## src/rtl/m1to4_demux_stream.sv

```systemverilog
// m1to4_demux_stream
//   Registered 1-to-4 stream demultiplexer. Each accepted input word is routed
//   by Sin to one of four channels (A=0, B=1, C=2, D=3). Every channel owns a
//   single-entry output register with valid/ready handshaking, so a stalled
//   channel only back-pressures words aimed at it.
// Ports
//   clk, rst        rising-edge clock, asynchronous active-high reset
//   in_valid/ready  input handshake (in_ready is combinational on Sin/out_ready)
//   in_data, Sin    input word and its destination channel
//   out_valid[i]    channel i slot FULL
//   out_ready[i]    channel i consumer ready
//   out_data        channel i word  = out_data[i*WIDTH +: WIDTH]
//   out_cnt         channel i count = out_cnt[i*CNT_W +: CNT_W], wraps

// Per-channel slot: one output register, a FULL flag and an accept counter.
module m1to4_demux_lane #(
  parameter int WIDTH = 8,
  parameter int CNT_W = 16
) (
  input  logic             clk,
  input  logic             rst,
  input  logic             load,
  input  logic [WIDTH-1:0] data,
  input  logic             ready,
  output logic             valid,
  output logic [WIDTH-1:0] q,
  output logic [CNT_W-1:0] cnt
);
  always_ff @(posedge clk or posedge rst) begin
    if (rst) begin
      valid <= 1'b0;
      q     <= '0;
      cnt   <= '0;
    end else begin
      // A load wins over a drain on the same edge: the slot stays FULL with
      // the new word, giving full throughput without a bubble.
      if (load) begin
        valid <= 1'b1;
        q     <= data;
        cnt   <= cnt + CNT_W'(1);
      end else if (valid && ready) begin
        valid <= 1'b0;
      end
    end
  end
endmodule

module m1to4_demux_stream #(
  parameter int WIDTH = 8,
  parameter int CNT_W = 16
) (
  input  logic               clk,
  input  logic               rst,
  input  logic               in_valid,
  output logic               in_ready,
  input  logic [WIDTH-1:0]   in_data,
  input  logic [1:0]         Sin,
  output logic [3:0]         out_valid,
  input  logic [3:0]         out_ready,
  output logic [4*WIDTH-1:0] out_data,
  output logic [4*CNT_W-1:0] out_cnt
);
  localparam int NUM_LANES = 4;

  logic                 acc;
  logic [NUM_LANES-1:0] load;

  // Only the selected slot matters; a slot draining this edge can take a new
  // word, hence the intended combinational out_ready -> in_ready path.
  assign in_ready = ~out_valid[Sin] | out_ready[Sin];
  assign acc      = in_valid & in_ready;

  for (genvar i = 0; i < NUM_LANES; i++) begin : g_lane
    assign load[i] = acc & (Sin == 2'(i));

    m1to4_demux_lane #(.WIDTH(WIDTH), .CNT_W(CNT_W)) u_lane (
      .clk   (clk),
      .rst   (rst),
      .load  (load[i]),
      .data  (in_data),
      .ready (out_ready[i]),
      .valid (out_valid[i]),
      .q     (out_data[i*WIDTH +: WIDTH]),
      .cnt   (out_cnt[i*CNT_W +: CNT_W])
    );
  end
endmodule

```

## config.mk

```make
export PLATFORM = asap7
export DESIGN_NAME = m1to4_demux_stream
export DESIGN_NICKNAME = d
export VERILOG_FILES = /design/src/rtl/m1to4_demux_stream.sv
export SDC_FILE = /design/constraint.sdc
export NUM_CORES = 1
export LEC_CHECK = 0
export BUFFER_PORTS_ARGS = -buffer_cell BUFx2_ASAP7_75t_R
export CORE_MARGIN = 1
export CORE_UTILIZATION = 40
export CORNER = WC
export DETAILED_ROUTE_END_ITERATION = 10
export GPL_TIMING_DRIVEN = 1
export PLACE_DENSITY = 0.69
export SYNTH_ARGS = -nofsm -noshare
export SYNTH_HDL_FRONTEND = slang
export SYNTH_SLANG_ARGS = --single-unit
```

## constraint.sdc

```tcl
# times in ps, capacitances in fF
create_clock -name clk -period 517 [get_ports clk]
set_input_delay 103.4 -clock clk [delete_from_list [all_inputs] [get_ports clk]]
set_output_delay 103.4 -clock clk [all_outputs]
set_load 10 [all_outputs]
```

# [After elaboration in Yosys (flattened, before gate mapping)]
# Cells that the tools add are included.
[totals] ff_bits=100 inputBits=17 out_inout_bits=101 wordCells=48
[classes] addsub=4 magnitude_cmp=1 eq_ne=3 mux=12 bitwise=7 reduce_logical=9
[ops] cell="16-bit by 1-bit adder with 16-bit output (second input constant)" count=4
[ops] cell="1-bit two-way mux" count=10
[ops] cell="2-bit nonzero test" count=4
[ops] cell="1-bit bitwise AND" count=5
[ops] cell="1-bit binary-select mux with 2-bit select" count=2
[ops] cell="2-bit == test (second input constant)" count=2
[ops] cell="1-bit logical AND" count=4
[ops] cell="2-bit by 3-bit less-than comparator with 1-bit output (second input constant)" count=1
[ops] cell="2-bit by 1-bit == test with 1-bit output (second input constant)" count=1
[ops] cell="2-bit logical NOT" count=1
[ops] cell="1-bit NOT" count=1
[ops] cell="1-bit bitwise OR" count=1

# [Logic depth before layout (Yosys ltp)]
# Gate-level depths: netlist of the first run.
[logic_depth] ltp_word=7 mapped_depth=7

# [Modules after synthesis]
# A second synthesis of the first run with hierarchy kept.
[unflattened] cells_unflattened=445 area_unflattened_um2=69.007
[modules_own_cells] mod="m1to4_demux_lane" n_inst=4 cells_per_inst=107 area_per_inst_um2=16.913 seq_area_each_um2=9.477
[modules_own_cells] mod="m1to4_demux_stream" n_inst=1 cells_per_inst=17 area_per_inst_um2=1.356 seq_area_each_um2=0.000

# [Worst setup path before layout of the first run]
# Ideal clock, no wire load.
[synth_timing] path_type="reg2reg" from="register g_lane[2].u_lane.cnt[8]" to="register g_lane[2].u_lane.cnt[12]" setup_time_ps=34.3 t_arrival_ps=427.9 t_required_ps=482.7 slack_ps=54.8 path_stages_with_launch=7 path_buffers=1 synth_period_minus_slack_ps=462.2 cell_sequence="DFFASRHQNx1 > INVx1 > AND5x1 > OA211x2 > BUFx2 > AND3x1 > XNOR2x2"
[synth_via] elab_chain_len=1
[synth_lines] element="start, declared" line_no="27" rtl="output logic [CNT_W-1:0] cnt"
[synth_lines] element="start signal, assigned" line_no="40" rtl="cnt <= cnt + CNT_W'(1);"
[synth_lines] element="16-bit by 1-bit adder with 16-bit output" line_no="40"
# Every way passes these cells.
# A chain may end at the register's enable or synchronous reset.

# [Worst setup path in the final report of the first run]
[layout_timing] from="register g_lane[0].u_lane.valid" to="output port in_ready"
[layout_via] elab_chain_len=4
[layout_lines] element="start, declared" line_no="25" rtl="output logic valid,"
[layout_lines] element="start signal, assigned" line_no="31" rtl="valid <= 1'b0;"
[layout_lines] element="start signal, assigned" line_no="38" rtl="valid <= 1'b1;"
[layout_lines] element="start signal, assigned" line_no="42" rtl="valid <= 1'b0;"
[layout_lines] element="1-bit binary-select mux with 2-bit select" line_no="70" rtl="assign in_ready = ~out_valid[Sin] | out_ready[Sin];"
[layout_lines] element="1-bit two-way mux (implied by the code)" line_no="70"
[layout_lines] element="1-bit NOT" line_no="70"
[layout_lines] element="1-bit bitwise OR" line_no="70"
[layout_lines] element="end, declared" line_no="55" rtl="output logic in_ready,"
# Every way passes these cells. The select of a mux whose other input is x is not followed.

==> results of run 1 <==
==> cell families (layout without fill, tap and decap cells) <==
| family | Yosys count | after routing | share of synthesized area [%] |
|---|---|---|---|
| AO/OA/AOI/OAI | 70 | 70 | 10.2 |
| XOR/XNOR | 51 | 51 | 11.7 |
| buffers and inverters | 124 | 257 | 8.60 |
| flip-flops | 100 | 100 | 54.0 |
| other | 1 | 100 | 0.0623 |
| AND/OR/NAND/NOR | 115 | 115 | 15.3 |
==> critical path, cell delays in order, from the launching register on <==
cell and delay (ps):
DFFASRHQNx1 104, OR3x1 50, OA211x2 63, OR2x2 42
BUFx4f 41
==> state kept, by name (all words and copies together) (netlist names) <==
signal,cells
g_lane.u_lane.valid,4
g_lane.u_lane.cnt,64
g_lane.u_lane.q,32
==> routing by layer <==
layer	GRT usage (%)	wire length, um
M7	0	0
M4	3.28	167
M6	0	0
M3	15.1	690
M5	3.04	67
M2	16.5	523
==> through the flow <==
stage	setup slack, ps	utilization [%]	hold WS (ps)
detailed placement	49.3	50.2	97.9
global placement	53.7	50.2	95.5
finish	16.7	51.4	17.8
CTS	9.07	51.3	14.3
global route	0.888	51.4	10.1
floorplan	54.8	-	90.9
==> final cells by class <==
cell class | count | share of cell area (%)
well taps | 96 | 3.19
clock buffers | 12 | 1.56
inverters | 105 | 5.28
clock inverters | 4 | 0.432
multi-input cells | 236 | 29.8
tie cells | 100 | 4.98
flip-flops and latches | 100 | 43.2
repair buffers | 136 | 11.5
==> power groups by stage <==
stage / Sequential (uW) / Clock, uW / Combinational (uW)
2_1_floorplan: 223 / 0 / 214
3_3_place_gp: 223 / 0 / 268
3_5_place_dp: 224 / 0 / 270
4_1_cts: 219 / 103 / 271
5_1_grt: 221 / 107 / 278
6_report: 219 / 101 / 270
==> timing repair <==
item | in CTS | in global routing
setup endpoints to repair | 1 | 1
setup buffers | 2 | 2
pin swaps | 0 | 1
gates resized for setup | 1 | 1
==> how the worst max path moves through the flow <==
stage	cells past startpoint	startpoint	slack, ps	end
final	4	g_lane[0].u_lane.valid$_DFFE_PP0P_	17	in_ready
after global routing	4	g_lane[0].u_lane.valid$_DFFE_PP0P_	0.9	in_ready
after CTS	4	g_lane[0].u_lane.valid$_DFFE_PP0P_	9	in_ready
after detailed placement	7	Sin[1]	49	g_lane[0].u_lane.cnt[12]$_DFFE_PP0P_
after global placement	6	Sin[1]	54	g_lane[3].u_lane.cnt[5]$_DFFE_PP0P_
after floorplan	6	g_lane[2].u_lane.cnt[8]$_DFFE_PP0P_	55	g_lane[2].u_lane.cnt[12]$_DFFE_PP0P_
==> layout by cell type (no fill, tap or decap), types with 2 or more instances in the layout <==
cell type	count
BUFx2	132
INVx1	104
DFFASRHQNx1	100
TIEHIx1	100
XNOR2x2	47
OA21x2	35
OR3x1	25
NAND2x1	21
AO21x1	16
OR4x1	15
OAI21x1	13
AND2x2	13
NOR2x1	12
OR5x1	10
BUFx4	9
OR2x2	8
OA211x2	5
XNOR2x1	4
AND3x1	4
AND5x1	3
OR4x2	3
INVx4	2
BUFx3	2
==> summary.md, run 1 <==
| Metric | Value |
|---|---|
| Fillers | `900` |
| Final hold violations | `0` |
| CTS Root Cell | `BUFx4` |
| H-tree depth | `3` |
| N_diodes | `0` |
| Final setup TNS | `0 ps` |
| Routed wire length | `~1400 um` |
| Power per Cell Area | `just under 7000 nW/um^2` |
| Reg2reg end | `g_lane[0].u_lane.cnt[14]$_DFFE_PP0P_` |
| Switching power | `271 uW` |
| Sequential Area | `~38 sq um` |
| Synth top area share | `between 50% and 60%` |
| Cell Area, Placed | `about 86 sq um` |
| Synth area leader | `DFFASRHQNx1` |
| Seq cells post-synth | `100` |
| Max Cap Viol | `0` |
| Number of global-route vias before repair | `approximately 4.6k` |
| Period utilization | `between 90% and 100%` |
| Async SR Flop Fraction | `100%` |
| Yosys warnings | `1` |
| R2r setup slk | `~42 ps` |
| Internal power | `roughly 320 uW` |
| Synth Flop Type | `DFFASRHQNx1` |
| Share of layout cells above drive strength 1 | `approximately two fifths` |
| Clock Tree Buf Depth | `2` |
| Crit Path Max Fanout | `4` |
| Clock network fraction of total power | `approximately 17%` |
| Iter 0 DRT Violations | `between 90 and 100` |
| Critical Path End Type | `primary output` |
| Seq/Total Area, Yosys | `approximately 54%` |
| HP Class | `in -> reg` |
| RSZ-0062 raised after global routing | `no` |
| Die Wd | `15.2 um` |
| Number of clock sinks | `100` |
| PortBufs | `roughly 120` |
| Top post-synthesis cells by area | `DFFASRHQNx1 (54%), XNOR2x2 (11%), INVx1 (6.5%)` |
| Starting Density | `41.1%` |
| Inst Count DP | `around 770` |
| Clk_skew | `about 8.4 ps` |
| Hpwl dp | `between 1000 and 1500 um` |
| CP startpoint kind | `flip-flop` |
| Count leader, synth | `INVx1` |
| CORE AREA | `approximately 170 sq um` |
| Clock transition at path regs | `44 ps` |
| Routability-driven placement congestion ratio | `between 0.5 and 0.6` |
| Syn Inst Count | `about 460` |
| Fmax | `between 1500 and 2000 MHz` |
| Final slew viol count | `0` |
| Synth unique cells | `23` |
| Sequential Power Share | `about 37%` |
| Layout Cells excl Fill | `approximately 790` |
| Drt via density | `around 6` |
| Total gr overflow | `0` |
| Remaining antenna violation count after routing | `0` |
| Final Setup Violations | `0` |
| Worst VDD drop | `around 2000 uV` |
| Global-route wire length before repair | `~2300 um` |
| Worst slew margin | `34.7%` |
| I/O pin count | `roughly 120` |
| Number of cell rows | `48` |
| WL per Instance | `about 1.8 um` |
| Minimum clock period | `roughly 500 ps` |
| Area grow syn2layout | `25.1%` |
| Die H | `roughly 15 um` |
| Hold Crit Endpoint | `g_lane[1].u_lane.valid$_DFFE_PP0P_` |
| Clock latency at the later pin of the worst-skew pair | `~100 ps` |
| CTS tree | `built` |
| Tot Pwr | `590 uW` |
| Final Net Count | `705` |
| GRT Overall Usage | `7.70%` |
| DRC | `0` |
| Final Cell Area | `87.8 sq um` |
| Pin count of the biggest net entering global routing | `just over 50` |
| Leak pwr | `0.846 uW` |
| Slew of the pin with the lowest slew margin | `between 200 and 250 ps` |
| CP Class | `reg -> out` |
| Hold path startpoint | `out_ready[1]` |
| Multi-input combinational cell area | `between 20 and 30 sq um` |
| Combinational share of power | `45.7%` |
| # hold bufs at CTS | `0` |
| Sw frac | `between 40 and 50%` |
| Synthesized area | `between 70 and 80 sq um` |
| Crit path required time | `around 410 ps` |
| Most instantiated cells after synthesis | `INVx1 (105), DFFASRHQNx1 (100), XNOR2x2 (47)` |
| WP data arrival | `between 300 and 400 ps` |
| Worst Hold Depth | `2` |
| Vias | `between 4k and 5k` |
| DIE AREA | `between 200 and 250 sq um` |
| Outcome | `finished clean` |
| Num CTS Buffers | `9` |
| Pre-antenna DRT Iters | `4` |
| Synthesized area per cell | `between 0.15 and 0.2 sq um` |
| R2r startpoint | `g_lane[0].u_lane.cnt[0]$_DFFE_PP0P_` |
| R2R cell count | `4` |
Power figures use the tool's default switching activity.
==> inputs of run 2 (changes only) <==
CTS_BUF_LIST = BUFx8_ASAP7_75t_R   (was default)
==> summary.md, run 2 (same netlist as run 1, synthesis figures left out) <==
| Metric | Value |
|---|---|
| Worst slew margin | `34.2% (-0.46 points)` |
| Critical Path End Type | `primary output` |
| Number of clock sinks | `100 (unchanged)` |
| Max Cap Viol | `0 (unchanged)` |
| Power per Cell Area | `6880 nW/um^2 (+2.4%)` |
| GRT Overall Usage | `7.74% (+0.043 points)` |
| HP Class | `in -> reg` |
| Pre-antenna DRT Iters | `3 (-1)` |
| Commonest non-fill, non-tap cell in the layout | `BUFx2` |
| I/O pin count | `118 (unchanged)` |
| Remaining antenna violation count after routing | `0 (unchanged)` |
| Global-route wire length before repair | `2270 um (about the same)` |
| Routability-driven placement congestion ratio | `0.582 (unchanged)` |
| N_diodes | `0 (unchanged)` |
| Clock transition at path regs | `28 ps (-16 ps)` |
| Minimum clock period | `501 ps (+0.752 ps)` |
| Final Setup Violations | `0 (unchanged)` |
| Internal power | `334 uW (+4.9%)` |
| CP Class | `reg -> out` |
| Iter 0 DRT Violations | `106 (+10%)` |
| H-tree depth | `3 (unchanged)` |
| Crit path required time | `414 ps (about the same)` |
| Outcome | `finished clean` |
| Starting Density | `41.1% (unchanged)` |
| Pin count of the biggest net entering global routing | `51 (unchanged)` |
| Leak pwr | `0.856 uW (+1.2%)` |
| DIE AREA | `232 sq um (unchanged)` |
| Drt via density | `6.19 (+0.23%)` |
| CP startpoint kind | `flip-flop` |
| RSZ-0062 raised after global routing | `no` |
| Slew of the pin with the lowest slew margin | `211 ps (+1.47 ps)` |
| Period utilization | `96.9% (+0.15 points)` |
| Max reg flops | `64 (unchanged)` |
| DRC | `0 (unchanged)` |
| Switching power | `273 uW (+0.64%)` |
| Num CTS Buffers | `9 (unchanged)` |
| R2r setup slk | `46 ps (+4 ps)` |
| Worst VDD drop | `1730 uV (-12%)` |
| Top Registers | `g_lane.u_lane.cnt x64, g_lane.u_lane.q x32, g_lane.u_lane.valid x4` |
| Combinational share of power | `44.4% (-1.3 points)` |
| CORE AREA | `171 sq um (unchanged)` |
| Die H | `15.2 um (unchanged)` |
| Total gr overflow | `0 (unchanged)` |
| Vias | `4884 (+0.23%)` |
| Final hold violations | `0 (unchanged)` |
| Die Wd | `15.2 um (unchanged)` |
| Fmax | `2000 MHz (-0.15%)` |
| Hpwl dp | `1120 um (unchanged)` |
| Number of global-route vias before repair | `4600 (+0.17%)` |
| Routed wire length | `1460 um (+0.55%)` |
| Crit Path Max Fanout | `4 (unchanged)` |
| Final setup TNS | `0 ps (unchanged)` |
| WP data arrival | `398 ps (about the same)` |
| Number of cell rows | `48 (unchanged)` |
| WL per Instance | `1.85 um (+0.55%)` |
| CTS tree | `built` |
| Clock latency at the later pin of the worst-skew pair | `79 ps (-18 ps)` |
| Area grow syn2layout | `25.7%` |
| # hold bufs at CTS | `0 (unchanged)` |
| Largest Register | `g_lane.u_lane.cnt` |
| CTS Root Cell | `BUFx8` |
| Most frequent cells in the layout | `BUFx2 (132), INVx1 (105), DFFASRHQNx1 (100), TIEHIx1 (100), XNOR2x2 (47)` |
| PortBufs | `117 (unchanged)` |
| Sequential Power Share | `36.3% (-0.9 points)` |
| Clock Tree Buf Depth | `2 (unchanged)` |
| Share of layout cells above drive strength 1 | `38.0% (-0.14 points)` |
| Sw frac | `44.9% (-1.0 points)` |
| Post-CTS sizing | `0 (-1)` |
| Final slew viol count | `0 (unchanged)` |
| Final Net Count | `705 (unchanged)` |
| Fin util | `51.6% (+0.26 points)` |
| Clk_skew | `5.59 ps (-2.76 ps)` |
| Clock network fraction of total power | `19.3% (+2.2 points)` |
run 2: changes by cell type in the layout (fill, tap and decap cells not counted), sizes merged:
cell,before,now
BUF,148,146
INV,109,111
run 2: metrics by stage:
stage | setup slack [ps] | power [uW] | hold slack, ps | std cells | cell area, sq um
after global routing | 1.21 | 625 | 35.3 | 789 | 88.2
after CTS | 2.50 | 610 | 38.3 | 786 | 88.0
after global placement | 53.7 | 491 | 95.5 | 769 | 85.7
after floorplan | 54.8 | 437 | 90.9 | 560 | 74.5
after detailed placement | 49.3 | 494 | 97.9 | 769 | 85.7
final | 16.0 | 607 | 39.8 | 789 | 88.2
run 2: final cells by class:
cell class              count  area [sq um]
fillers                   897          82.6
flip-flops and latches    100          37.9
multi-input cells         236          26.2
repair buffers            136          10.1
inverters                 105          4.64
tie cells                 100          4.37
well taps                  96          2.80
clock buffers              10          1.75
clock inverters             6         0.481
run 2: critical path, stage by stage, from the launching register on:
cell	delay (ps)
DFFASRHQNx1	109
OR3x1	51
OA211x2	62
OR2x2	41
BUFx2	54
run 2: power groups by stage:
stage                     Clock, uW  Combinational, uW  Sequential (uW)
final                           117                270              220
after CTS                       119                271              220
after global placement            0                268              223
after global routing            125                278              223
after detailed placement          0                270              224
after floorplan                   0                214              223
run 2: final timing paths:
kind                                                      start                              endpoint  cells after the start
setup / recovery             g_lane[1].u_lane.valid$_DFFE_PP0P_                              in_ready                      4
hold reg to reg            g_lane[3].u_lane.cnt[15]$_DFFE_PP0P_  g_lane[3].u_lane.cnt[15]$_DFFE_PP0P_                      2
hold / removal                                     out_ready[1]    g_lane[1].u_lane.valid$_DFFE_PP0P_                      2
max in group asynchronous                                   rst     g_lane[0].u_lane.q[7]$_DFFE_PP0P_                      3
setup reg to reg            g_lane[0].u_lane.cnt[0]$_DFFE_PP0P_  g_lane[0].u_lane.cnt[11]$_DFFE_PP0P_                      4
min in group asynchronous                                   rst     g_lane[0].u_lane.q[1]$_DFFE_PP0P_                      2
run 2: timing repair:
item,4_1_cts,5_1_grt
pin swaps,0,0
hold endpoints to repair,0,0
setup endpoints to repair,1,1
setup buffers,1,3
run 2: routing by layer:
metal	up-vias	GRT usage, %	wire [um]	share of wire [%]
M7	-	0	0	0
M5	0	3.27	68	4.7
M6	0	0	0	0
M1	1791	-	-	-
M4	69	3.26	160	11
M2	2698	16.7	536	37
M3	326	15.0	691	47
==> inputs of run 3 (changes only) <==
CORE_MARGIN = 2   (was 1)
RECOVER_POWER = 100   (was default)
==> summary.md, run 3 (same netlist as run 1, synthesis figures left out) <==
| Metric | Value |
|---|---|
| Clock Tree Buf Depth | `2 (unchanged)` |
| Outcome | `finished clean` |
| Final setup TNS | `0 ps (unchanged)` |
| CTS tree | `built` |
| R2R cell count | `5 (+1)` |
| Share of layout cells above drive strength 1 | `37.9% (-0.090 points)` |
| Max Cap Viol | `0 (unchanged)` |
| Pin count of the biggest net entering global routing | `50 (-2.0%)` |
| Final Net Count | `704 (-0.14%)` |
| Crit path required time | `414 ps (about the same)` |
| Clock latency at the later pin of the worst-skew pair | `78 ps (about the same)` |
| Most frequent cells in the layout | `BUFx2 (135), INVx1 (105), DFFASRHQNx1 (100), TIEHIx1 (100), XNOR2x2 (47)` |
| Worst slew margin | `43.5% (+9.3 points)` |
| Routed wire length | `1580 um (+8.1%)` |
| Routability-driven placement congestion ratio | `0.570 (-2.0%)` |
| Global-route wire length before repair | `2430 um (+7.2%)` |
| I/O pin count | `118 (unchanged)` |
| Sum of routed wire segments on M2 | `595 um (+11%)` |
| Die H | `17.2 um (+13%)` |
| CP startpoint kind | `flip-flop` |
| Number of clock sinks | `100 (unchanged)` |
| Period utilization | `94.3% (-2.7 points)` |
| Tot Pwr | `609 uW (+0.28%)` |
| Remaining antenna violation count after routing | `0 (unchanged)` |
| Clock transition at path regs | `27 ps (about the same)` |
| Critical Path End Type | `primary output` |
| Die Wd | `17.2 um (+13%)` |
| CTS Root Cell | `BUFx8` |
| Postcts setup bufs | `1 (unchanged)` |
| Starting Density | `41.1% (unchanged)` |
| HP Class | `in -> reg` |
| Area grow syn2layout | `25.4%` |
| Worst setup endpoint | `in_ready` |
| DRC | `0 (unchanged)` |
| Largest Register | `g_lane.u_lane.cnt` |
| Max reg flops | `64 (unchanged)` |
| Drt via density | `6.17 (-0.30%)` |
| M3 wire len | `700 um (+1.3%)` |
| Critical path launch point | `g_lane[0].u_lane.valid$_DFFE_PP0P_` |
| RSZ-0062 raised after global routing | `no` |
| R2r setup slk | `52 ps (+6 ps)` |
| WP data arrival | `384 ps (-14 ps)` |
| Final slew viol count | `0 (unchanged)` |
| Number of global-route vias before repair | `4482 (-2.6%)` |
| PortBufs | `117 (unchanged)` |
| Slew of the pin with the lowest slew margin | `181 ps (-29.8 ps)` |
| Power per Cell Area | `6920 nW/um^2 (+0.53%)` |
| H-tree depth | `3 (unchanged)` |
| Hpwl dp | `1240 um (+10%)` |
| N_diodes | `0 (unchanged)` |
| CORE AREA | `171 sq um (unchanged)` |
| Commonest non-fill, non-tap cell in the layout | `BUFx2` |
| GRT Overall Usage | `6.38% (-1.4 points)` |
| Final Setup Violations | `0 (unchanged)` |
| DIE AREA | `297 sq um (+28%)` |
| Num CTS Buffers | `9 (unchanged)` |
| Final hold violations | `0 (unchanged)` |
| Minimum clock period | `487 ps (-13.7 ps)` |
| WL per Instance | `2.00 um (+8.2%)` |
| Iter 0 DRT Violations | `98 (-7.5%)` |
| # hold bufs at CTS | `0 (unchanged)` |
| Pre-antenna DRT Iters | `4 (+1)` |
| Clk_skew | `4.59 ps (-1.00 ps)` |
| Reg2reg end | `g_lane[3].u_lane.cnt[15]$_DFFE_PP0P_` |
| Number of cell rows | `48 (unchanged)` |
| CP Class | `reg -> out` |
| Total gr overflow | `0 (unchanged)` |
| Vias | `4863 (-0.43%)` |
| Top Registers | `g_lane.u_lane.cnt x64, g_lane.u_lane.q x32, g_lane.u_lane.valid x4` |
| Crit Path Max Fanout | `5 (+1)` |
| Top Metal Used | `M5` |
| WL M4 | `187 um (+17%)` |
| Leak pwr | `0.850 uW (-0.62%)` |
| Post-CTS sizing | `0 (unchanged)` |
| Fmax | `2050 MHz (+2.8%)` |
| Worst VDD drop | `1910 uV (+11%)` |
| R2r startpoint | `g_lane[3].u_lane.cnt[0]$_DFFE_PP0P_` |
## run 3: worst max-delay path: stages (launching register included)
cell	delay [ps]
DFFASRHQNx1	96
OR3x1	50
OA211x2	64
OR2x2	39
BUFx2	54
## run 3: worst min-delay path by stage
stage / endpoint / slack [ps] / start / cells past startpoint
CTS: g_lane[1].u_lane.valid$_DFFE_PP0P_ / 38 / out_ready[1] / 2
global route: g_lane[1].u_lane.valid$_DFFE_PP0P_ / 37 / out_ready[1] / 2
detailed placement: g_lane[0].u_lane.valid$_DFFE_PP0P_ / 98 / g_lane[0].u_lane.valid$_DFFE_PP0P_ / 1
global placement: g_lane[1].u_lane.valid$_DFFE_PP0P_ / 97 / g_lane[1].u_lane.valid$_DFFE_PP0P_ / 1
finish: g_lane[0].u_lane.valid$_DFFE_PP0P_ / 41 / out_ready[0] / 2
floorplan: g_lane[0].u_lane.valid$_DFFE_PP0P_ / 91 / g_lane[0].u_lane.valid$_DFFE_PP0P_ / 1
## run 3: routing by layer
layer | GRT usage, % | vias to the layer above
M7 | 0 | -
M6 | 0 | 0
M5 | 2.84 | 0
M4 | 3.64 | 78
M3 | 11.4 | 292
M2 | 13.7 | 2704
M1 | - | 1789
## run 3: per-stage QoR
step	cells	utilization (%)	hold slack, ps	setup slack (ps)	area [sq um]
2_1_floorplan	560	-	90.9	54.8	74.5
3_3_place_gp	770	50.2	97.3	45.1	85.8
3_5_place_dp	770	50.2	97.6	36.8	85.8
4_1_cts	787	51.6	37.5	4.37	88.1
5_1_grt	788	51.5	36.9	16.3	88.0
6_report	788	51.5	40.9	29.7	88.0
## run 3: power by group
group          switching, uW  internal [uW]
Combinational            189           82.7
Sequential              23.2            195
Clock                   62.0           55.7
Total                    274            334
## run 3: final cells by class
cell class / count / area, sq um
fillers: 914 / 82.8
flip-flops and latches: 100 / 37.9
multi-input cells: 236 / 26.2
repair buffers: 135 / 9.84
inverters: 105 / 4.64
tie cells: 100 / 4.37
well taps: 96 / 2.80
clock buffers: 10 / 1.75
clock inverters: 6 / 0.481
